<file path="src/rtl/vga_fb_pkg.sv">
// Shared definitions for the VGA framebuffer streamer: FSM encoding, data_out bit map, frame totals.
// Pure declarations; no logic, no latency.
package vga_fb_pkg;

  typedef enum logic [1:0] {
    ST_READ      = 2'd0,
    ST_ENTER     = 2'd1,
    ST_WR_IDLE   = 2'd2,
    ST_WR_STROBE = 2'd3
  } fb_state_e;

  localparam int DO_WRITE_BIT  = 7;
  localparam int DO_RESET_PTR  = 6;
  localparam int DO_STROBE     = 5;
  localparam int DO_NIBBLE_LSB = 0;
  localparam int DO_NIBBLE_W   = 4;

  function automatic int h_total(input int vis, input int fp, input int sp, input int bp);
    return vis + fp + sp + bp;
  endfunction

  function automatic int v_total(input int vis, input int fp, input int sp, input int bp);
    return vis + fp + sp + bp;
  endfunction

endpackage

</file>
<file path="src/rtl/vga_fb_wr_fifo.sv">
// Generic synchronous FIFO; pop_dat shows the head combinationally, push/pop take effect on the clock edge.
// push_rdy drops when full; a push offered while full is ignored here and flagged by the caller.
module vga_fb_wr_fifo #(
  parameter int WIDTH = 5,
  parameter int DEPTH = 8
) (
  input  logic                   clk,
  input  logic                   rst_n,
  input  logic                   push_vld,
  input  logic [WIDTH-1:0]       push_dat,
  output logic                   push_rdy,
  input  logic                   pop_rdy,
  output logic                   pop_vld,
  output logic [WIDTH-1:0]       pop_dat,
  output logic [$clog2(DEPTH):0] level
);
  localparam int AW = $clog2(DEPTH);
  localparam int LW = AW + 1;

  logic [WIDTH-1:0] mem_q [DEPTH];
  logic [AW-1:0]    wr_ptr_q, rd_ptr_q;
  logic [LW-1:0]    level_q;
  logic             do_push, do_pop;

  assign push_rdy = (level_q != LW'(DEPTH));
  assign pop_vld  = (level_q != '0);
  assign do_push  = push_vld && push_rdy;
  assign do_pop   = pop_rdy && pop_vld;
  assign pop_dat  = mem_q[rd_ptr_q];
  assign level    = level_q;

  always_ff @(posedge clk) begin
    if (!rst_n) begin
      wr_ptr_q <= '0;
      rd_ptr_q <= '0;
      level_q  <= '0;
    end else begin
      if (do_push) wr_ptr_q <= wr_ptr_q + 1'b1;
      if (do_pop)  rd_ptr_q <= rd_ptr_q + 1'b1;
      case ({do_push, do_pop})
        2'b10:   level_q <= level_q + 1'b1;
        2'b01:   level_q <= level_q - 1'b1;
        default: level_q <= level_q;
      endcase
    end
  end

  // Storage needs no reset: entries are only visible through the reset pointers/level.
  always_ff @(posedge clk) begin
    if (do_push) mem_q[wr_ptr_q] <= push_dat;
  end

endmodule

</file>
<file path="src/rtl/vga_fb_streamer.sv">
// VGA timing generator streaming pixels from QSPI RAM, with queued pixel writes issued during vblank.
// Sync/frame_start/data_out are registered from next-state counters; wr_ready drops when the queue is full.
module vga_fb_streamer
  import vga_fb_pkg::*;
#(
  parameter int   LINE_VISIBLE     = 640,
  parameter int   LINE_FRONT_PORCH = 16,
  parameter int   LINE_SYNC_PULSE  = 96,
  parameter int   LINE_BACK_PORCH  = 48,
  parameter int   ROW_VISIBLE      = 480,
  parameter int   ROW_FRONT_PORCH  = 10,
  parameter int   ROW_SYNC_PULSE   = 2,
  parameter int   ROW_BACK_PORCH   = 33,
  parameter int   PIXEL_BITS       = 4,
  parameter logic SYNC_ACTIVE      = 1'b1,
  parameter int   FIFO_DEPTH       = 8,
  parameter int   WAIT_CYCLES      = 16
) (
  input  logic                        clk,
  input  logic                        rst_n,
  output logic                        h_sync,
  output logic                        v_sync,
  output logic [PIXEL_BITS-1:0]       pixel_out,
  output logic                        frame_start,
  output logic [7:0]                  data_dir,
  input  logic [7:0]                  data_in,
  output logic [7:0]                  data_out,
  input  logic                        wr_valid,
  input  logic [PIXEL_BITS-1:0]       wr_data,
  input  logic                        wr_ptr_reset,
  output logic                        wr_ready,
  output logic [$clog2(FIFO_DEPTH):0] fifo_level,
  output logic                        overflow
);
  localparam int H_TOTAL  = h_total(LINE_VISIBLE, LINE_FRONT_PORCH, LINE_SYNC_PULSE, LINE_BACK_PORCH);
  localparam int V_TOTAL  = v_total(ROW_VISIBLE, ROW_FRONT_PORCH, ROW_SYNC_PULSE, ROW_BACK_PORCH);
  localparam int HW       = $clog2(H_TOTAL);
  localparam int VW       = $clog2(V_TOTAL);
  localparam int QW       = PIXEL_BITS + 1;
  localparam int HS_START = LINE_VISIBLE + LINE_FRONT_PORCH;
  localparam int HS_END   = HS_START + LINE_SYNC_PULSE;
  localparam int VS_START = ROW_VISIBLE + ROW_FRONT_PORCH;
  localparam int VS_END   = VS_START + ROW_SYNC_PULSE;

  logic [HW-1:0]         pix_q, pix_d;
  logic [VW-1:0]         line_q, line_d;
  logic                  h_sync_q, v_sync_q, frame_start_q, overflow_q;
  logic [PIXEL_BITS-1:0] pix_reg_q;
  fb_state_e             state_q;
  logic [3:0]            cnt_q, nibble_q;
  logic                  write_bit_q, write_dir_q, strobe_q, reset_ptr_q;
  logic                  vblank_d, last_line_d, visible;
  logic                  q_push_rdy, q_pop_rdy, q_pop_vld;
  logic [QW-1:0]         q_pop_dat;
  logic                  unused_data_in;

  always_comb begin
    pix_d  = pix_q + 1'b1;
    line_d = line_q;
    if (int'(pix_q) == H_TOTAL - 1) begin
      pix_d  = '0;
      line_d = (int'(line_q) == V_TOTAL - 1) ? '0 : line_q + 1'b1;
    end
  end

  // FSM decisions look at the line of the coming cycle so write_bit edges land on pixel 0.
  assign vblank_d    = (int'(line_d) >= ROW_VISIBLE);
  assign last_line_d = (int'(line_d) == V_TOTAL - 1);
  assign visible     = (int'(pix_q) < LINE_VISIBLE) && (int'(line_q) < ROW_VISIBLE);
  assign q_pop_rdy   = (state_q == ST_WR_IDLE) && !last_line_d;

  vga_fb_wr_fifo #(.WIDTH(QW), .DEPTH(FIFO_DEPTH)) u_wr_fifo (
    .clk      (clk),
    .rst_n    (rst_n),
    .push_vld (wr_valid),
    .push_dat ({wr_ptr_reset, wr_data}),
    .push_rdy (q_push_rdy),
    .pop_rdy  (q_pop_rdy),
    .pop_vld  (q_pop_vld),
    .pop_dat  (q_pop_dat),
    .level    (fifo_level)
  );

  always_ff @(posedge clk) begin
    if (!rst_n) begin
      pix_q         <= '0;
      line_q        <= '0;
      h_sync_q      <= ~SYNC_ACTIVE;
      v_sync_q      <= ~SYNC_ACTIVE;
      frame_start_q <= 1'b0;
      pix_reg_q     <= '0;
      overflow_q    <= 1'b0;
    end else begin
      pix_q         <= pix_d;
      line_q        <= line_d;
      h_sync_q      <= (int'(pix_d) >= HS_START && int'(pix_d) < HS_END) ? SYNC_ACTIVE : ~SYNC_ACTIVE;
      v_sync_q      <= (int'(line_d) >= VS_START && int'(line_d) < VS_END) ? SYNC_ACTIVE : ~SYNC_ACTIVE;
      frame_start_q <= (pix_d == '0) && (line_d == '0);
      if (state_q == ST_READ) pix_reg_q <= data_in[PIXEL_BITS-1:0];
      if (wr_valid && !q_push_rdy) overflow_q <= 1'b1;
    end
  end

  always_ff @(posedge clk) begin
    if (!rst_n) begin
      state_q     <= ST_READ;
      cnt_q       <= '0;
      write_bit_q <= 1'b0;
      write_dir_q <= 1'b0;
      strobe_q    <= 1'b0;
      nibble_q    <= '0;
      reset_ptr_q <= 1'b0;
    end else begin
      strobe_q    <= 1'b0;
      nibble_q    <= '0;
      reset_ptr_q <= 1'b0;
      case (state_q)
        ST_READ: begin
          if (vblank_d && q_pop_vld && !last_line_d) begin
            state_q     <= ST_ENTER;
            write_bit_q <= 1'b1;
            cnt_q       <= '0;
          end
        end
        ST_ENTER: begin
          if (cnt_q == 4'(WAIT_CYCLES - 1)) begin
            state_q     <= ST_WR_IDLE;
            write_dir_q <= 1'b0;
          end else begin
            cnt_q <= cnt_q + 1'b1;
          end
        end
        ST_WR_IDLE: begin
          if (!q_pop_vld || last_line_d) begin
            state_q     <= ST_READ;
            write_bit_q <= 1'b0;
            write_dir_q <= 1'b0;
          end else begin
            state_q     <= ST_WR_STROBE;
            strobe_q    <= 1'b1;
            nibble_q    <= 4'(q_pop_dat[PIXEL_BITS-1:0]);
            reset_ptr_q <= q_pop_dat[PIXEL_BITS];
          end
        end
        ST_WR_STROBE: state_q <= ST_WR_IDLE;
        default:      state_q <= ST_READ;
      endcase
    end
  end

  always_comb begin
    data_out = '0;
    data_out[DO_WRITE_BIT] = write_bit_q;
    data_out[DO_RESET_PTR] = (state_q == ST_READ || state_q == ST_ENTER) ?
                             (h_sync_q == SYNC_ACTIVE) : reset_ptr_q;
    data_out[DO_STROBE]    = strobe_q;
    data_out[DO_NIBBLE_LSB +: DO_NIBBLE_W] = nibble_q;
  end

  assign data_dir       = {4'b1110, {4{write_dir_q}}};
  assign h_sync         = h_sync_q;
  assign v_sync         = v_sync_q;
  assign frame_start    = frame_start_q;
  assign pixel_out      = (visible && state_q == ST_READ) ? pix_reg_q : '0;
  assign wr_ready       = q_push_rdy;
  assign overflow       = overflow_q;
  assign unused_data_in = ^data_in[7:PIXEL_BITS];

endmodule

</file>
<file path="config.mk">
export PLATFORM = asap7
export DESIGN_NAME = vga_fb_streamer
export DESIGN_NICKNAME = d
export VERILOG_FILES = /design/src/rtl/vga_fb_pkg.sv /design/src/rtl/vga_fb_wr_fifo.sv /design/src/rtl/vga_fb_streamer.sv
export SDC_FILE = /design/constraint.sdc
export NUM_CORES = 1
export LEC_CHECK = 0
export BUFFER_PORTS_ARGS = -buffer_cell BUFx2_ASAP7_75t_R
export CAP_MARGIN = 20
export CORE_MARGIN = 1
export CORE_UTILIZATION = 60
export CORNER = TC
export DETAILED_ROUTE_END_ITERATION = 8
export GPL_ROUTABILITY_DRIVEN = 0
export PLACE_DENSITY_LB_ADDON = 0.1
export REMOVE_ABC_BUFFERS = 1
export SLEW_MARGIN = 20
export SYNTH_ARGS = -nofsm -noshare
export SYNTH_HDL_FRONTEND = slang
export SYNTH_SLANG_ARGS = --single-unit
</file>
<file path="constraint.sdc">
# times in ps, capacitances in fF
create_clock -name clk -period 780 [get_ports clk]
set_input_delay 117 -clock clk [delete_from_list [all_inputs] [get_ports clk]]
set_output_delay 117 -clock clk [all_outputs]
set_load 2 [all_outputs]
</file>
<file path="asap7_excerpts/config.mk">
# Excerpt of asap7/config.mk
# The design's config.mk overrides what is set with ?=.
export DONT_USE_CELLS          = *x1p*_ASAP7* *xp*_ASAP7*
export DONT_USE_CELLS          += SDF* ICG*
export MIN_ROUTING_LAYER       ?= M2
export MIN_CLK_ROUTING_LAYER   ?= M4
export MAX_ROUTING_LAYER       ?= M7
</file>
<file path="asap7_excerpts/tech.lef">
# Excerpt of asap7/lef/asap7_tech_1x_201209.lef
LAYER M1
  TYPE ROUTING ;
  DIRECTION VERTICAL ;
  PITCH 0.036 ;
  WIDTH 0.018 ;
END M1
LAYER M2
  TYPE ROUTING ;
  DIRECTION HORIZONTAL ;
  WIDTH 0.018 ;
  PITCH 0.045 0.036 ;
END M2
LAYER M3
  TYPE ROUTING ;
  DIRECTION VERTICAL ;
  PITCH 0.036 ;
  WIDTH 0.018 ;
END M3
LAYER M4
  TYPE ROUTING ;
  DIRECTION HORIZONTAL ;
  PITCH 0.048 ;
  WIDTH 0.024 ;
END M4
LAYER M5
  TYPE ROUTING ;
  DIRECTION VERTICAL ;
  PITCH 0.048 ;
  WIDTH 0.024 ;
END M5
LAYER M6
  TYPE ROUTING ;
  DIRECTION HORIZONTAL ;
  PITCH 0.064 ;
  WIDTH 0.032 ;
END M6
LAYER M7
  TYPE ROUTING ;
  DIRECTION VERTICAL ;
  PITCH 0.064 ;
  WIDTH 0.032 ;
  TYPE ROUTING ;
  DIRECTION VERTICAL ;
END M7
# Excerpt of asap7/lef/asap7sc7p5t_28_R_1x_220121a.lef
SITE asap7sc7p5t
  CLASS CORE ;
  SIZE 0.054 BY 0.270 ;
END asap7sc7p5t
</file>
<file path="asap7_excerpts/setRC.tcl">
# Excerpt of asap7/setRC.tcl
# kohm/um and fF/um, for estimates until the routed wires are extracted.
set_layer_rc -layer M2 -resistance 4.62311E-02 -capacitance 1.84542E-01
set_layer_rc -layer M3 -resistance 3.63251E-02 -capacitance 1.53955E-01
set_layer_rc -layer M4 -resistance 2.03083E-02 -capacitance 1.89434E-01
set_layer_rc -layer M5 -resistance 1.93005E-02 -capacitance 1.71593E-01
set_layer_rc -layer M6 -resistance 1.18619E-02 -capacitance 1.76146E-01
set_layer_rc -layer M7 -resistance 1.25311E-02 -capacitance 1.47030E-01
set_wire_rc -signal -resistance 3.23151E-02 -capacitance 1.73323E-01
set_wire_rc -clock -resistance 5.13971E-02 -capacitance 1.44549E-01
</file>
<file path="asap7_excerpts/cells.lib">
/* Excerpt of the cell library that the flow read, with its values unchanged. It holds, for a
   selection of cell families, the type with the most instances after synthesis of the first run.
   Some cells of the worst setup path after layout of the first run are included. Some of that
   path's arcs have their delay table, with only the index points near the path's slews and loads.
   Of an arc's conditions, only those that set its delay on the path are kept. All files have the
   units and conditions of the first. Everything else is left out. */
/* asap7/lib/NLDM/asap7sc7p5t_AO_RVT_TT_nldm_211120.lib.gz */
library (asap7sc7p5t_AO_RVT_TT_nldm_211120) {
  delay_model : table_lookup;
  capacitive_load_unit (1,ff);
  leakage_power_unit : "1pW";
  time_unit : "1ps";
  voltage_unit : "1V";
  input_threshold_pct_fall : 50;
  input_threshold_pct_rise : 50;
  nom_temperature : 25;
  nom_voltage : 0.7;
  output_threshold_pct_fall : 50;
  output_threshold_pct_rise : 50;
  slew_lower_threshold_pct_fall : 10;
  slew_lower_threshold_pct_rise : 10;
  slew_upper_threshold_pct_fall : 90;
  slew_upper_threshold_pct_rise : 90;
  operating_conditions (PVT_0P7V_25C) {
    process : 1;
    temperature : 25;
    voltage : 0.7;
  }
  lu_table_template (delay_template_7x7_x1) {
    variable_1 : input_net_transition;
    variable_2 : total_output_net_capacitance;
  }
  cell (AOI211x1_ASAP7_75t_R) {
    area : 0.17496;
    pin (Y) {
      direction : output;
      function : "(!A1 * !B * !C) + (!A2 * !B * !C)";
      max_capacitance : 46.08;
      timing () {
        related_pin : "C";
        timing_sense : negative_unate;
        timing_type : combinational;
        when : "(!A1 * A2 * !B)";
        cell_fall (delay_template_7x7_x1) {
          index_1 ("40, 80");
          index_2 ("0.72, 1.44, 2.88");
          values ( \
            "15.9729, 20.148, 26.6093", \
            "21.0904, 26.7913, 35.7732" \
          );
        }
      }
    }
    pin (A1) {
      direction : input;
      capacitance : 0.821352;
      rise_capacitance : 0.813361;
      fall_capacitance : 0.821352;
    }
    pin (A2) {
      direction : input;
      capacitance : 0.905058;
      rise_capacitance : 0.889274;
      fall_capacitance : 0.905058;
    }
    pin (B) {
      direction : input;
      capacitance : 0.880672;
      rise_capacitance : 0.866963;
      fall_capacitance : 0.880672;
    }
    pin (C) {
      direction : input;
      capacitance : 0.96419;
      rise_capacitance : 0.96419;
      fall_capacitance : 0.96351;
    }
  }
}
/* asap7/lib/NLDM/asap7sc7p5t_INVBUF_RVT_TT_nldm_220122.lib.gz */
library (asap7sc7p5t_INVBUF_RVT_TT_nldm_211120) {
  cell (INVx1_ASAP7_75t_R) {
    area : 0.04374;
    leakage_power () {
      value : 51.1588;
    }
    pin (Y) {
      direction : output;
      function : "!A";
      max_capacitance : 46.08;
    }
    pin (A) {
      direction : input;
      capacitance : 0.619928;
      rise_capacitance : 0.619928;
      fall_capacitance : 0.619647;
    }
  }
}
/* asap7/lib/NLDM/asap7sc7p5t_OA_RVT_TT_nldm_211120.lib.gz */
library (asap7sc7p5t_OA_RVT_TT_nldm_211120) {
  lu_table_template (delay_template_7x7_x1) {
    variable_1 : input_net_transition;
    variable_2 : total_output_net_capacitance;
  }
  cell (OA211x2_ASAP7_75t_R) {
    area : 0.11664;
    pin (Y) {
      direction : output;
      function : "(A1 * B * C) + (A2 * B * C)";
      max_capacitance : 92.16;
      timing () {
        related_pin : "C";
        timing_sense : positive_unate;
        timing_type : combinational;
        when : "(A1 * A2 * B)";
        cell_fall (delay_template_7x7_x1) {
          index_1 ("10, 20, 40");
          index_2 ("1.44, 2.88");
          values ( \
            "38.6479, 42.7264", \
            "42.104, 46.1781", \
            "49.774, 53.8421" \
          );
        }
      }
    }
    pin (A1) {
      direction : input;
      capacitance : 0.488092;
      rise_capacitance : 0.483123;
      fall_capacitance : 0.488092;
    }
    pin (A2) {
      direction : input;
      capacitance : 0.516908;
      rise_capacitance : 0.516651;
      fall_capacitance : 0.516908;
    }
    pin (B) {
      direction : input;
      capacitance : 0.393812;
      rise_capacitance : 0.393812;
      fall_capacitance : 0.387549;
    }
    pin (C) {
      direction : input;
      capacitance : 0.404454;
      rise_capacitance : 0.404454;
      fall_capacitance : 0.395856;
    }
  }
}
/* asap7/lib/NLDM/asap7sc7p5t_SEQ_RVT_TT_nldm_220123.lib */
library (asap7sc7p5t_SEQ_RVT_TT_nldm_220123) {
  lu_table_template (delay_template_7x7) {
    variable_1 : input_net_transition;
    variable_2 : total_output_net_capacitance;
  }
  cell (DFFHQNx1_ASAP7_75t_R) {
    area : 0.2916;
    leakage_power () {
      value : 229.737;
    }
    pin (QN) {
      direction : output;
      function : "IQN";
      max_capacitance : 46.08;
      timing () {
        related_pin : "CLK";
        timing_sense : non_unate;
        timing_type : rising_edge;
        cell_fall (delay_template_7x7) {
          index_1 ("20, 40, 80, 160");
          index_2 ("2.88, 5.76");
          values ( \
            "63.9543, 76.3841", \
            "69.5821, 82.014", \
            "77.3232, 89.7627", \
            "87.7537, 100.194" \
          );
        }
      }
    }
    pin (CLK) {
      direction : input;
      capacitance : 0.474736;
      rise_capacitance : 0.474467;
      fall_capacitance : 0.474736;
    }
    pin (D) {
      direction : input;
      capacitance : 0.558822;
      rise_capacitance : 0.558822;
      fall_capacitance : 0.555706;
    }
    ff (IQN,IQNN) {
      clocked_on : "CLK";
      next_state : "!D";
    }
  }
}
/* asap7/lib/NLDM/asap7sc7p5t_SIMPLE_RVT_TT_nldm_211120.lib.gz */
library (asap7sc7p5t_SIMPLE_RVT_TT_nldm_211120) {
  lu_table_template (delay_template_7x7_x1) {
    variable_1 : input_net_transition;
    variable_2 : total_output_net_capacitance;
  }
  cell (AND3x1_ASAP7_75t_R) {
    area : 0.08748;
    pin (Y) {
      direction : output;
      function : "(A * B * C)";
      max_capacitance : 46.08;
      timing () {
        related_pin : "A";
        timing_sense : positive_unate;
        timing_type : combinational;
        cell_fall (delay_template_7x7_x1) {
          index_1 ("80, 160, 320");
          index_2 ("2.88, 5.76");
          values ( \
            "37.8929, 47.4787", \
            "46.6015, 56.2347", \
            "58.1497, 68.1006" \
          );
        }
      }
    }
    pin (A) {
      direction : input;
      capacitance : 0.589755;
      rise_capacitance : 0.589102;
      fall_capacitance : 0.589755;
    }
    pin (B) {
      direction : input;
      capacitance : 0.553015;
      rise_capacitance : 0.553015;
      fall_capacitance : 0.541101;
    }
    pin (C) {
      direction : input;
      capacitance : 0.55229;
      rise_capacitance : 0.55229;
      fall_capacitance : 0.539277;
    }
  }
  cell (FAx1_ASAP7_75t_R) {
    area : 0.20412;
    pin (CON) {
      direction : output;
      function : "(!A * !B) + (!A * !CI) + (!B * !CI)";
      max_capacitance : 46.08;
      timing () {
        related_pin : "CI";
        timing_sense : negative_unate;
        timing_type : combinational;
        when : "(!A * B)";
        cell_rise (delay_template_7x7_x1) {
          index_1 ("40, 80, 160");
          index_2 ("0.72, 1.44, 2.88, 5.76");
          values ( \
            "29.4827, 35.5839, 47.0042, 69.6555", \
            "38.4409, 46.6601, 60.2238, 83.0802", \
            "50.8361, 61.5532, 79.7082, 108.747" \
          );
        }
      }
    }
    pin (SN) {
      direction : output;
      function : "(A * B * !CI) + (A * !B * CI) + (!A * B * CI) + (!A * !B * !CI)";
      max_capacitance : 46.08;
    }
    pin (A) {
      direction : input;
      capacitance : 1.82696;
      rise_capacitance : 1.82329;
      fall_capacitance : 1.82696;
    }
    pin (B) {
      direction : input;
      capacitance : 1.99671;
      rise_capacitance : 1.99586;
      fall_capacitance : 1.99671;
    }
    pin (CI) {
      direction : input;
      capacitance : 1.49446;
      rise_capacitance : 1.4923;
      fall_capacitance : 1.49446;
    }
  }
  cell (NAND2x1_ASAP7_75t_R) {
    area : 0.08748;
    leakage_power () {
      value : 91.2355;
    }
    pin (Y) {
      direction : output;
      function : "(!A) + (!B)";
      max_capacitance : 46.08;
    }
    pin (A) {
      direction : input;
      capacitance : 0.990183;
      rise_capacitance : 0.990183;
      fall_capacitance : 0.953971;
    }
    pin (B) {
      direction : input;
      capacitance : 0.990331;
      rise_capacitance : 0.988843;
      fall_capacitance : 0.990331;
    }
  }
  cell (NOR2x1_ASAP7_75t_R) {
    area : 0.08748;
    leakage_power () {
      value : 82.0628;
    }
    pin (Y) {
      direction : output;
      function : "(!A * !B)";
      max_capacitance : 46.08;
    }
    pin (A) {
      direction : input;
      capacitance : 1.00136;
      rise_capacitance : 0.963743;
      fall_capacitance : 1.00136;
    }
    pin (B) {
      direction : input;
      capacitance : 1.01718;
      rise_capacitance : 1.01718;
      fall_capacitance : 1.01471;
    }
  }
  cell (OR3x1_ASAP7_75t_R) {
    area : 0.08748;
    pin (Y) {
      direction : output;
      function : "(A) + (B) + (C)";
      max_capacitance : 46.08;
      timing () {
        related_pin : "C";
        timing_sense : positive_unate;
        timing_type : combinational;
        cell_fall (delay_template_7x7_x1) {
          index_1 ("40, 80");
          index_2 ("0.72, 1.44, 2.88");
          values ( \
            "34.8504, 38.4776, 44.4442", \
            "40.131, 43.9123, 50.0861" \
          );
        }
      }
    }
    pin (A) {
      direction : input;
      capacitance : 0.591509;
      rise_capacitance : 0.591509;
      fall_capacitance : 0.589412;
    }
    pin (B) {
      direction : input;
      capacitance : 0.553062;
      rise_capacitance : 0.541743;
      fall_capacitance : 0.553062;
    }
    pin (C) {
      direction : input;
      capacitance : 0.553348;
      rise_capacitance : 0.540973;
      fall_capacitance : 0.553348;
    }
  }
  cell (OR5x1_ASAP7_75t_R) {
    area : 0.11664;
    pin (Y) {
      direction : output;
      function : "(A) + (B) + (C) + (D) + (E)";
      max_capacitance : 46.08;
      timing () {
        related_pin : "D";
        timing_sense : positive_unate;
        timing_type : combinational;
        cell_fall (delay_template_7x7_x1) {
          index_1 ("20, 40, 80");
          index_2 ("0.72, 1.44, 2.88");
          values ( \
            "47.8468, 52.3726, 59.6515", \
            "51.3961, 55.9351, 63.1926", \
            "56.8545, 61.5112, 68.937" \
          );
        }
      }
    }
    pin (A) {
      direction : input;
      capacitance : 0.516661;
      rise_capacitance : 0.516661;
      fall_capacitance : 0.515297;
    }
    pin (B) {
      direction : input;
      capacitance : 0.469667;
      rise_capacitance : 0.458156;
      fall_capacitance : 0.469667;
    }
    pin (C) {
      direction : input;
      capacitance : 0.468006;
      rise_capacitance : 0.456165;
      fall_capacitance : 0.468006;
    }
    pin (D) {
      direction : input;
      capacitance : 0.468636;
      rise_capacitance : 0.457041;
      fall_capacitance : 0.468636;
    }
    pin (E) {
      direction : input;
      capacitance : 0.505944;
      rise_capacitance : 0.493509;
      fall_capacitance : 0.505944;
    }
  }
}
</file>
-- Use of the excerpt's cells after synthesis of the first run
- cells by type (cell ; count ; area of all instances (sq um)):
    DFFHQNx1 ; 91 ; 26.536
    INVx1 ; 56 ; 2.449
    NAND2x1 ; 53 ; 4.636
    NOR2x1 ; 49 ; 4.287
    OA211x2 ; 30 ; 3.499
    AND3x1 ; 28 ; 2.449
    OR3x1 ; 27 ; 2.362
    OR5x1 ; 8 ; 0.933
    FAx1 ; 1 ; 0.204
    AOI211x1 ; 1 ; 0.175
    types not in the excerpt (25) ; 175 ; 16.986
    all cells ; 519 ; 64.516

-- Worst setup path after layout of the first run, arc by arc
With extracted wires. A load is pins plus wire; the timer also models wire resistance, so a delay can differ from the table's value at that load.
- kind: register to register
- launch clock arrival: 68.0 ps
- arc by arc (cell ; arc ; edges ; wire delay to the input (ps) ; input transition (ps) ; fanout ; load capacitance (fF) ; arc delay (ps)):
    DFFHQNx1 ; CLK->QN ; rise->fall ; 0.0 ; 43.6 ; 6 ; 4.88 ; 78.5
    OR5x1 ; C->Y ; fall->fall ; 0.4 ; 50.5 ; 5 ; 3.62 ; 66.5
    OR4x1 ; D->Y ; fall->fall ; 0.3 ; 37.9 ; 12 ; 9.62 ; 76.6
    OR5x1 ; D->Y ; fall->fall ; 1.4 ; 77.7 ; 1 ; 0.71 ; 56.5
    OA211x2 ; C->Y ; fall->fall ; 0.1 ; 16.5 ; 3 ; 2.50 ; 43.8
    OR5x1 ; E->Y ; fall->fall ; 0.2 ; 19.3 ; 13 ; 11.15 ; 89.1
    AND3x1 ; A->Y ; fall->fall ; 3.9 ; 92.5 ; 5 ; 5.40 ; 47.3
    FAx1 ; CI->CON ; fall->rise ; 0.4 ; 42.5 ; 2 ; 1.68 ; 38.1
    AOI211x1 ; C->Y ; rise->fall ; 0.1 ; 52.7 ; 2 ; 1.61 ; 23.1
    OR3x1 ; C->Y ; fall->fall ; 0.1 ; 44.5 ; 1 ; 1.17 ; 37.7
    AOI21x1 ; A1->Y ; fall->rise ; 0.1 ; 15.6 ; 1 ; 0.60 ; 11.6
- arrival: 643.8 ps
- required time: 832.5 ps
- setup slack: 188.7 ps

==> flow_summary.html, run 1 <==
<table>
<tr><th>Metric</th><th>Value</th></tr>
<tr><th colspan="2">Routing</th></tr>
<tr><td>M2 layer wirelength in the final routing</td><td>432 um</td></tr>
<tr><td>Routed length per placed instance</td><td>1.650 um</td></tr>
<tr><td>Number of iterations in the first detailed-routing pass</td><td>3</td></tr>
<tr><td>Length of routed M4 wiring</td><td>62 um</td></tr>
<tr><td>Remaining antenna violation count</td><td>0</td></tr>
<tr><td>Detailed-route DRC error count</td><td>0</td></tr>
<tr><td>DRC marker count from the first detailed-route iteration</td><td>94</td></tr>
<tr><td>Wire length on M3</td><td>485 um</td></tr>
<tr><td>Vias after detailed routing</td><td>4121</td></tr>
<tr><td>Via-to-Cell Ratio</td><td>6.734</td></tr>
<tr><td>Routed wire length</td><td>1010 um</td></tr>
<tr><th colspan="2">Worst setup path</th></tr>
<tr><td>Startpoint of the most critical setup path</td><td>pix_q[4]</td></tr>
<tr><td>Required time at the worst-slack endpoint</td><td>832 ps</td></tr>
<tr><td>Ordered cell list for the critical path</td><td>OR5x1, OR4x1, OR5x1, OA211x2, OR5x1, AND3x1, FAx1, AOI211x1, OR3x1, AOI21x1</td></tr>
<tr><td>Critical path's most frequent cell</td><td>OR5x1</td></tr>
<tr><td>FF-to-FF End</td><td>u_wr_fifo.level[2]</td></tr>
<tr><td>R2r setup slk</td><td>189 ps</td></tr>
<tr><td>Critical setup path kind</td><td>reg2reg</td></tr>
<tr><td>Startpoint of the most critical register-to-register path</td><td>pix_q[4]</td></tr>
<tr><td>Worst setup EP type</td><td>register</td></tr>
<tr><td>Standard cell with the maximum stage delay on the critical path</td><td>OR5x1</td></tr>
<tr><td>Biggest fanout along the worst timing path</td><td>13</td></tr>
<tr><td>Cell class contributing the biggest share of worst-path delay</td><td>simple AND/OR/NAND/NOR gates</td></tr>
<tr><td>Slowest Stage Delay on Critical Path</td><td>89 ps</td></tr>
<tr><td>Data arrival time of the critical path</td><td>644 ps</td></tr>
<tr><td>Critical Path Source Type</td><td>register</td></tr>
<tr><td>Buffers plus inverters on the worst setup path</td><td>0</td></tr>
<tr><td>R2r worst-path depth</td><td>10</td></tr>
<tr><th colspan="2">CTS</th></tr>
<tr><td>Clock tree from TritonCTS</td><td>done</td></tr>
<tr><td>Post-CTS Setup Bufs</td><td>0</td></tr>
<tr><td>Number of gates given a new drive strength after cts</td><td>0</td></tr>
<tr><td>H-tree depth</td><td>3</td></tr>
<tr><td>Clock-pin slew reported for the worst setup and hold paths after clock tree synthesis</td><td>44 ps</td></tr>
<tr><td>Total clock buffers created by CTS</td><td>9</td></tr>
<tr><td>Master cell of the clock root buffer</td><td>BUFx2</td></tr>
<tr><td>Count of hold buffers inserted by post-cts repair</td><td>0</td></tr>
<tr><td>Buffer levels on the longest clock path</td><td>2</td></tr>
<tr><td>Worst-Skew Late Latency</td><td>68 ps</td></tr>
<tr><td>Clock sink count</td><td>91</td></tr>
<tr><th colspan="2">Floorplan</th></tr>
<tr><td>Initial Util</td><td>0.6097</td></tr>
<tr><td>DIE WIDTH</td><td>12.37 um</td></tr>
<tr><td>Number of core rows</td><td>38</td></tr>
<tr><td>Die area</td><td>153.0 um^2</td></tr>
<tr><td>Num ports</td><td>45</td></tr>
<tr><td>Die height</td><td>12.37 um</td></tr>
<tr><td>Core region area</td><td>105.8 um^2</td></tr>
<tr><th colspan="2">Yosys</th></tr>
<tr><td>Post-Synthesis Cell Area</td><td>64.52 um^2</td></tr>
<tr><td>Mean Syn Cell Area</td><td>0.1243 um^2</td></tr>
<tr><td>FF+latch count, synth</td><td>91</td></tr>
<tr><td>Number of distinct standard cells referenced by the synthesized netlist</td><td>35</td></tr>
<tr><td>Share of synthesized area occupied by flip-flops and latches</td><td>0.4113</td></tr>
<tr><td>Total of warnings raised by yosys</td><td>1</td></tr>
<tr><td>Post-synthesis cell count</td><td>519</td></tr>
<tr><th colspan="2">STA</th></tr>
<tr><td>Part of the cycle the worst path needs</td><td>0.7581</td></tr>
<tr><td>Final hold violation count</td><td>0</td></tr>
<tr><td>Number of max-slew violations in the final report</td><td>0</td></tr>
<tr><td>Summed negative setup slack over all endpoints</td><td>0 ps</td></tr>
<tr><td># setup viols final</td><td>0</td></tr>
<tr><td>Slew @ Worst Pin</td><td>140.4 ps</td></tr>
<tr><td>Final hold slack</td><td>56.51 ps</td></tr>
<tr><td>Relative slew slack</td><td>0.5612</td></tr>
<tr><td>Achievable Freq</td><td>1.691 GHz</td></tr>
<tr><td>Final Critical Period</td><td>591.3 ps</td></tr>
<tr><td>RSZ-0062 raised after global routing</td><td>no</td></tr>
<tr><td>Worst setup skew after layout</td><td>6.274 ps</td></tr>
<tr><th colspan="2">Final layout</th></tr>
<tr><td>Area growth syn-to-layout</td><td>6.577%</td></tr>
<tr><td>Layout Nets</td><td>548</td></tr>
<tr><td>Number of standard cells in the layout, taps in and fillers out</td><td>612</td></tr>
<tr><td>N_diodes</td><td>0</td></tr>
<tr><td>Fraction of final layout cells sized beyond drive strength 1</td><td>0.2556</td></tr>
<tr><td>Summed area of non-filler cells in the final layout</td><td>68.76 um^2</td></tr>
<tr><th colspan="2">Global route</th></tr>
<tr><td>Wire length of the first global-routing pass</td><td>1699 um</td></tr>
<tr><td>Pin count of the biggest net entering global routing</td><td>43</td></tr>
<tr><td>Via count of the first global-routing pass</td><td>3864</td></tr>
<tr><td>Remaining global-route overflow</td><td>0</td></tr>
<tr><td>Combined global-route utilization of all metal layers</td><td>0.08451</td></tr>
<tr><th colspan="2">Power</th></tr>
<tr><td>Power density relative to cell area</td><td>4848 nW/um^2</td></tr>
<tr><td>Worst vdd ir</td><td>0.001924 V</td></tr>
<tr><td>Static power due to leakage</td><td>61.53 nW</td></tr>
<tr><th colspan="2">Placed design</th></tr>
<tr><td>Area after DPL</td><td>66.51 um^2</td></tr>
<tr><td>Cell count after placement</td><td>596</td></tr>
<tr><td>Half-perimeter wire length after placement</td><td>709.3 um</td></tr>
<tr><td>Number of buffers inserted by port buffering</td><td>31</td></tr>
<tr><th colspan="2">Run</th></tr>
<tr><td>Max Cap Violations</td><td>0</td></tr>
<tr><th colspan="2">Outcome</th></tr>
<tr><td>Outcome</td><td>completed</td></tr>
<tr><th colspan="2">Worst hold path</th></tr>
<tr><td>Path type of the worst min-delay path</td><td>reg2reg</td></tr>
<tr><td>Worst Hold Path Cells</td><td>1</td></tr>
<tr><td>Launch instance of the worst min-delay path</td><td>write_bit_q</td></tr>
<tr><td>Worst Hold Path EP</td><td>write_bit_q</td></tr>
</table>
## worst max-delay path by stage
stage	end	slack, ps	cells after the start
4_1_cts	u_wr_fifo.level[2]	188	10
3_5_place_dp	u_wr_fifo.level[2]	200	10
3_3_place_gp	u_wr_fifo.level[2]	205	10
5_1_grt	u_wr_fifo.level[2]	169	10
6_report	u_wr_fifo.level[2]	189	10
2_1_floorplan	u_wr_fifo.level[2]	234	10
## logic make-up (layout without fill, tap and decap cells)
kind of cell	after synthesis	count (layout)	synth area share
simple gates	211	211	0.2979
compound gates	111	111	0.1828
buf+inv	95	105	0.08339
flops	91	91	0.4113
xor+xnor	8	8	0.02011
other cells	2	9	0.001356
fa+ha+maj	1	1	0.003164
## metrics by stage
step | total power [W] | worst slack, ps | util
3_5_place_dp | 0.0002402 | 200.3 | 0.6285
4_1_cts | 0.0003346 | 188.2 | 0.6498
5_1_grt | 0.0003434 | 169.3 | 0.6498
3_3_place_gp | 0.0002393 | 204.9 | 0.6285
6_report | 0.0003333 | 188.7 | 0.6498
2_1_floorplan | 0.0002328 | 233.8 | -
## flip-flops by register name, indices dropped and copies added, names as in the netlist
| name | flops |
|---|---|
| pix_q | 10 |
| cnt_q | 4 |
| strobe_q | 1 |
| u_wr_fifo.level | 4 |
| line_q | 10 |
| overflow | 1 |
| reset_ptr_q | 1 |
| v_sync | 1 |
| u_wr_fifo.wr_ptr_q | 3 |
| write_bit_q | 1 |
| h_sync | 1 |
| u_wr_fifo.rd_ptr_q | 3 |
| frame_start | 1 |
| nibble_q | 4 |
| state_q | 2 |
| u_wr_fifo.mem_q | 40 |
| pix_reg_q | 4 |
## layout by cell type (no fill, tap or decap), types with 18 or more instances in the layout
| cell type | n |
|---|---|
| NAND2x1 | 53 |
| BUFx2 | 40 |
| AND3x1 | 28 |
| DFFHQNx1 | 91 |
| OA21x2 | 25 |
| INVx1 | 56 |
| OR3x1 | 27 |
| NOR2x1 | 49 |
| AO21x1 | 36 |
| AND2x2 | 18 |
| OA211x2 | 30 |
## synthesized netlist by cell type, drive strengths merged
library cell,number,area [um^2]
INV,57,2.508
OA22,1,0.1458
OR2,6,0.5249
AOI22,1,0.1458
AND3,28,2.449
DFFHQN,91,26.54
FA,1,0.2041
AO221,1,0.1458
XOR2,4,0.6415
AND4,11,1.123
OR5,8,0.9331
TIELO,1,0.04374
AO21,36,3.149
BUF,38,2.872
TIEHI,1,0.04374
AOI21,4,0.4666
NOR2,49,4.287
OR3,27,2.362
OR4,6,0.6124
AND5,2,0.2333
NAND2,53,4.636
OA211,30,3.499
AOI221,1,0.2041
AO22,1,0.1458
NOR3,3,0.4811
AOI211,1,0.1750
XNOR2,4,0.6561
AO32,1,0.1166
AND2,18,1.575
OA21,25,2.552
OAI21,9,1.050
## where the power goes
part           switching (W)  leakage, nW  internal (W)
clock network      0.0000479         3.03     0.0000514
logic              0.0000219         38.3     0.0000314
registers          0.0000139         20.2      0.000167
total              0.0000837         61.5      0.000250
## metal layers
| layer | vias up | share of wire | track usage |
|---|---|---|---|
| M4 | 34 | 0.061 | 0.02132 |
| M5 | 0 | 0.030 | 0.03212 |
| M6 | 0 | 0 | 0 |
| M2 | 2195 | 0.43 | 0.1938 |
| M3 | 145 | 0.48 | 0.1669 |
| M7 | - | 0 | 0 |
| M1 | 1747 | - | - |
## cell type report
class / instances / area, um^2
fill: 570 / 37.06
tie: 9 / 0.3937
clock buffer: 14 / 2.056
inverter: 57 / 2.508
multi-input combinational: 331 / 32.51
clock inverter: 2 / 0.1895
sequential: 91 / 26.54
tap: 76 / 2.216
timing repair buffer: 32 / 2.347
(Power assumes the default switching activity.)
==> run 2: changes to the inputs <==
Clock period 780 ps to 560 ps, I/O delays scaled along.
==> run 2 against run 1 <==
Sequential share of layout area barely moved; utilization fell by 0.055 points; non-clock buffer count rose by 2; critical endpoint unchanged; largest cell class unchanged.
==> flow_summary.html, run 2 (synthesized netlist as in run 1, its figures left out) <==
<table>
<tr><th>Metric</th><th>Value</th></tr>
<tr><th colspan="2">Worst setup path</th></tr>
<tr><td>Required time at the worst-slack endpoint</td><td>613 ps (-220 ps)</td></tr>
<tr><td>FF-to-FF End</td><td>u_wr_fifo.level[2]</td></tr>
<tr><td>R2r setup slk</td><td>41 ps (-148 ps)</td></tr>
<tr><td>R2r worst-path depth</td><td>11 (+1)</td></tr>
<tr><td>Slowest Stage Delay on Critical Path</td><td>80 ps (-9 ps)</td></tr>
<tr><td>Startpoint of the most critical setup path</td><td>pix_q[4]</td></tr>
<tr><td>Startpoint of the most critical register-to-register path</td><td>pix_q[4]</td></tr>
<tr><td>Biggest fanout along the worst timing path</td><td>10 (-3)</td></tr>
<tr><td>Ordered cell list for the critical path</td><td>OR5x1, OR4x1, BUFx3, OR3x1, AO22x2, OR5x1, AND3x1, FAx1, AOI211x1, OR3x1, AOI21x1</td></tr>
<tr><td>Standard cell with the maximum stage delay on the critical path</td><td>DFFHQNx1</td></tr>
<tr><td>Worst setup path endpoint</td><td>u_wr_fifo.level[2]</td></tr>
<tr><td>Critical setup path kind</td><td>reg2reg</td></tr>
<tr><td>Critical Path Source Type</td><td>register</td></tr>
<tr><td>Data arrival time of the critical path</td><td>572 ps (-72 ps)</td></tr>
<tr><td>Worst setup EP type</td><td>register</td></tr>
<tr><th colspan="2">Routing</th></tr>
<tr><td>Routed wire length</td><td>1016 um (+0.59%)</td></tr>
<tr><td>DRC marker count from the first detailed-route iteration</td><td>86 (-8.5%)</td></tr>
<tr><td>Via-to-Cell Ratio</td><td>6.799 (+0.98%)</td></tr>
<tr><td>Number of iterations in the first detailed-routing pass</td><td>3 (unchanged)</td></tr>
<tr><td>Remaining antenna violation count</td><td>0 (unchanged)</td></tr>
<tr><td>Detailed-route DRC error count</td><td>0 (unchanged)</td></tr>
<tr><td>Routed length per placed instance</td><td>1.657 um (+0.43%)</td></tr>
<tr><td>Vias after detailed routing</td><td>4168 (+1.1%)</td></tr>
<tr><th colspan="2">Final layout</th></tr>
<tr><td>Register name with the most flops</td><td>u_wr_fifo.mem_q</td></tr>
<tr><td>Most common library cell in the layout ignoring fill and taps</td><td>DFFHQNx1</td></tr>
<tr><td>Layout Nets</td><td>550 (+0.36%)</td></tr>
<tr><td>N_diodes</td><td>0 (unchanged)</td></tr>
<tr><td>Area growth syn-to-layout</td><td>6.487% (about the same)</td></tr>
<tr><td>FILL cells</td><td>578 (+1.4%)</td></tr>
<tr><td>Most used cells in the layout excluding fill and tap cells</td><td>91 x DFFHQNx1, 56 x INVx1, 53 x NAND2x1</td></tr>
<tr><td>Flip-flop count of the largest register, all copies and words added</td><td>40 (unchanged)</td></tr>
<tr><td>Biggest regs</td><td>u_wr_fifo.mem_q (40), line_q (10), pix_q (10)</td></tr>
<tr><td>Fraction of final layout cells sized beyond drive strength 1</td><td>0.2570 (+0.001386)</td></tr>
<tr><th colspan="2">Floorplan</th></tr>
<tr><td>Num ports</td><td>45 (unchanged)</td></tr>
<tr><td>Die area</td><td>153.0 um^2 (unchanged)</td></tr>
<tr><td>Core region area</td><td>105.8 um^2 (unchanged)</td></tr>
<tr><td>Initial Util</td><td>0.6097 (unchanged)</td></tr>
<tr><td>Number of core rows</td><td>38 (unchanged)</td></tr>
<tr><td>DIE WIDTH</td><td>12.37 um (unchanged)</td></tr>
<tr><td>Die height</td><td>12.37 um (unchanged)</td></tr>
<tr><th colspan="2">STA</th></tr>
<tr><td>Part of the cycle the worst path needs</td><td>0.9276 (+0.1695)</td></tr>
<tr><td>Final Critical Period</td><td>519.5 ps (-71.89 ps)</td></tr>
<tr><td>Final hold slack</td><td>37.61 ps (-18.91 ps)</td></tr>
<tr><td>Fin worst setup slack</td><td>40.54 ps (-148.1 ps)</td></tr>
<tr><td>RSZ-0062 raised after global routing</td><td>no</td></tr>
<tr><td>Summed negative setup slack over all endpoints</td><td>0 ps (unchanged)</td></tr>
<tr><td>Achievable Freq</td><td>1.925 GHz (+14%)</td></tr>
<tr><td>Relative slew slack</td><td>0.5788 (+0.01752)</td></tr>
<tr><td>Worst setup skew after layout</td><td>7.563 ps (+1.289 ps)</td></tr>
<tr><td>Final hold violation count</td><td>0 (unchanged)</td></tr>
<tr><td>Number of max-slew violations in the final report</td><td>0 (unchanged)</td></tr>
<tr><td># setup viols final</td><td>0 (unchanged)</td></tr>
<tr><td>Slew @ Worst Pin</td><td>134.8 ps (-5.607 ps)</td></tr>
<tr><th colspan="2">CTS</th></tr>
<tr><td>Clock-pin slew reported for the worst setup and hold paths after clock tree synthesis</td><td>46 ps (+3 ps)</td></tr>
<tr><td>Total clock buffers created by CTS</td><td>9 (unchanged)</td></tr>
<tr><td>Count of hold buffers inserted by post-cts repair</td><td>0 (unchanged)</td></tr>
<tr><td>Post-CTS Setup Bufs</td><td>0 (unchanged)</td></tr>
<tr><td>Clock sink count</td><td>91 (unchanged)</td></tr>
<tr><td>Number of gates given a new drive strength after cts</td><td>0 (unchanged)</td></tr>
<tr><td>Clock tree from TritonCTS</td><td>done</td></tr>
<tr><td>Buffer levels on the longest clock path</td><td>2 (unchanged)</td></tr>
<tr><td>Worst-Skew Late Latency</td><td>71 ps (+2 ps)</td></tr>
<tr><td>Master cell of the clock root buffer</td><td>BUFx2</td></tr>
<tr><td>H-tree depth</td><td>3 (unchanged)</td></tr>
<tr><th colspan="2">Global route</th></tr>
<tr><td>Via count of the first global-routing pass</td><td>3860 (-0.10%)</td></tr>
<tr><td>Combined global-route utilization of all metal layers</td><td>0.08425 (-0.0002632)</td></tr>
<tr><td>Remaining global-route overflow</td><td>0 (unchanged)</td></tr>
<tr><td>GRT M4 Usage</td><td>0.02395 (+0.002632)</td></tr>
<tr><td>Most congested layer reported by global routing</td><td>M2</td></tr>
<tr><td>M2 layer usage reported by global route</td><td>0.1854 (-0.008394)</td></tr>
<tr><td>M3 global-route usage</td><td>0.1728 (+0.005854)</td></tr>
<tr><td>Wire length of the first global-routing pass</td><td>1684 um (-0.88%)</td></tr>
<tr><td>Pin count of the biggest net entering global routing</td><td>43 (unchanged)</td></tr>
<tr><th colspan="2">Run</th></tr>
<tr><td>Max Cap Violations</td><td>0 (unchanged)</td></tr>
<tr><th colspan="2">Placed design</th></tr>
<tr><td>Half-perimeter wire length after placement</td><td>724.4 um (+2.1%)</td></tr>
<tr><td>Post-Place Setup Slack</td><td>56.18 ps (-144.1 ps)</td></tr>
<tr><td>Number of buffers inserted by port buffering</td><td>31 (unchanged)</td></tr>
<tr><th colspan="2">Power</th></tr>
<tr><td>Static power due to leakage</td><td>61.61 nW (+0.12%)</td></tr>
<tr><td>Power density relative to cell area</td><td>6617 nW/um^2 (+37%)</td></tr>
<tr><td>Worst vdd ir</td><td>0.003196 V (+66%)</td></tr>
<tr><th colspan="2">Worst hold path</th></tr>
<tr><td>Path type of the worst min-delay path</td><td>in2reg</td></tr>
<tr><th colspan="2">Outcome</th></tr>
<tr><td>Outcome</td><td>completed</td></tr>
</table>
run 2: worst max-delay path, delay by kind of cell (launching register included):
family	cells	cell delay, ps
flops	1	80
compound gates	3	68
simple gates	6	280
buf+inv	1	31
fa+ha+maj	1	40
run 2: worst min-delay path by stage:
stage / startpoint / to / slack, ps / cells past startpoint
2_1_floorplan: write_bit_q / write_bit_q / 56 / 1
3_3_place_gp: write_bit_q / write_bit_q / 58 / 1
3_5_place_dp: write_bit_q / write_bit_q / 60 / 1
4_1_cts: wr_ptr_reset / u_wr_fifo.mem_q[2][4] / 36 / 2
5_1_grt: wr_ptr_reset / u_wr_fifo.mem_q[2][4] / 30 / 2
6_report: wr_ptr_reset / u_wr_fifo.mem_q[1][4] / 38 / 2
run 2: final cells by class:
cell class              instances  area [um^2]  area share
clock buffers                  12        1.735     0.02525
clock inverters                 3       0.2770    0.004032
inverters                      57        2.508     0.03650
multi-input cells             331        32.51      0.4733
flip-flops and latches         91        26.54      0.3862
well taps                      76        2.216     0.03226
tie cells                       9       0.3937    0.005730
repair buffers                 34        2.522     0.03671
run 2: through the flow:
| step | cells | instance area [um^2] | total power (W) | util |
|---|---|---|---|---|
| 3_3_place_gp | 598 | 66.69 | 0.0003332 | 0.6302 |
| 5_1_grt | 613 | 68.70 | 0.0004682 | 0.6492 |
| 3_5_place_dp | 598 | 66.69 | 0.0003343 | 0.6302 |
| 4_1_cts | 613 | 68.70 | 0.0004565 | 0.6492 |
| 6_report | 613 | 68.70 | 0.0004546 | 0.6492 |
| 2_1_floorplan | 488 | 61.95 | 0.0003242 | - |
run 2: routing by layer:
layer | up-vias | wire [um]
M1 | 1750 | -
M6 | 0 | 0
M7 | - | 0
M5 | 0 | 28
M4 | 33 | 72
M3 | 161 | 505
M2 | 2224 | 410
run 2: power breakdown:
group          internal [W]  switching [W]  leakage, nW  total [W]
Sequential         0.000232      0.0000194         20.2   0.000252
Clock             0.0000620      0.0000669         2.69   0.000129
Combinational     0.0000437      0.0000302         38.7  0.0000740
Total              0.000338       0.000117         61.6   0.000455
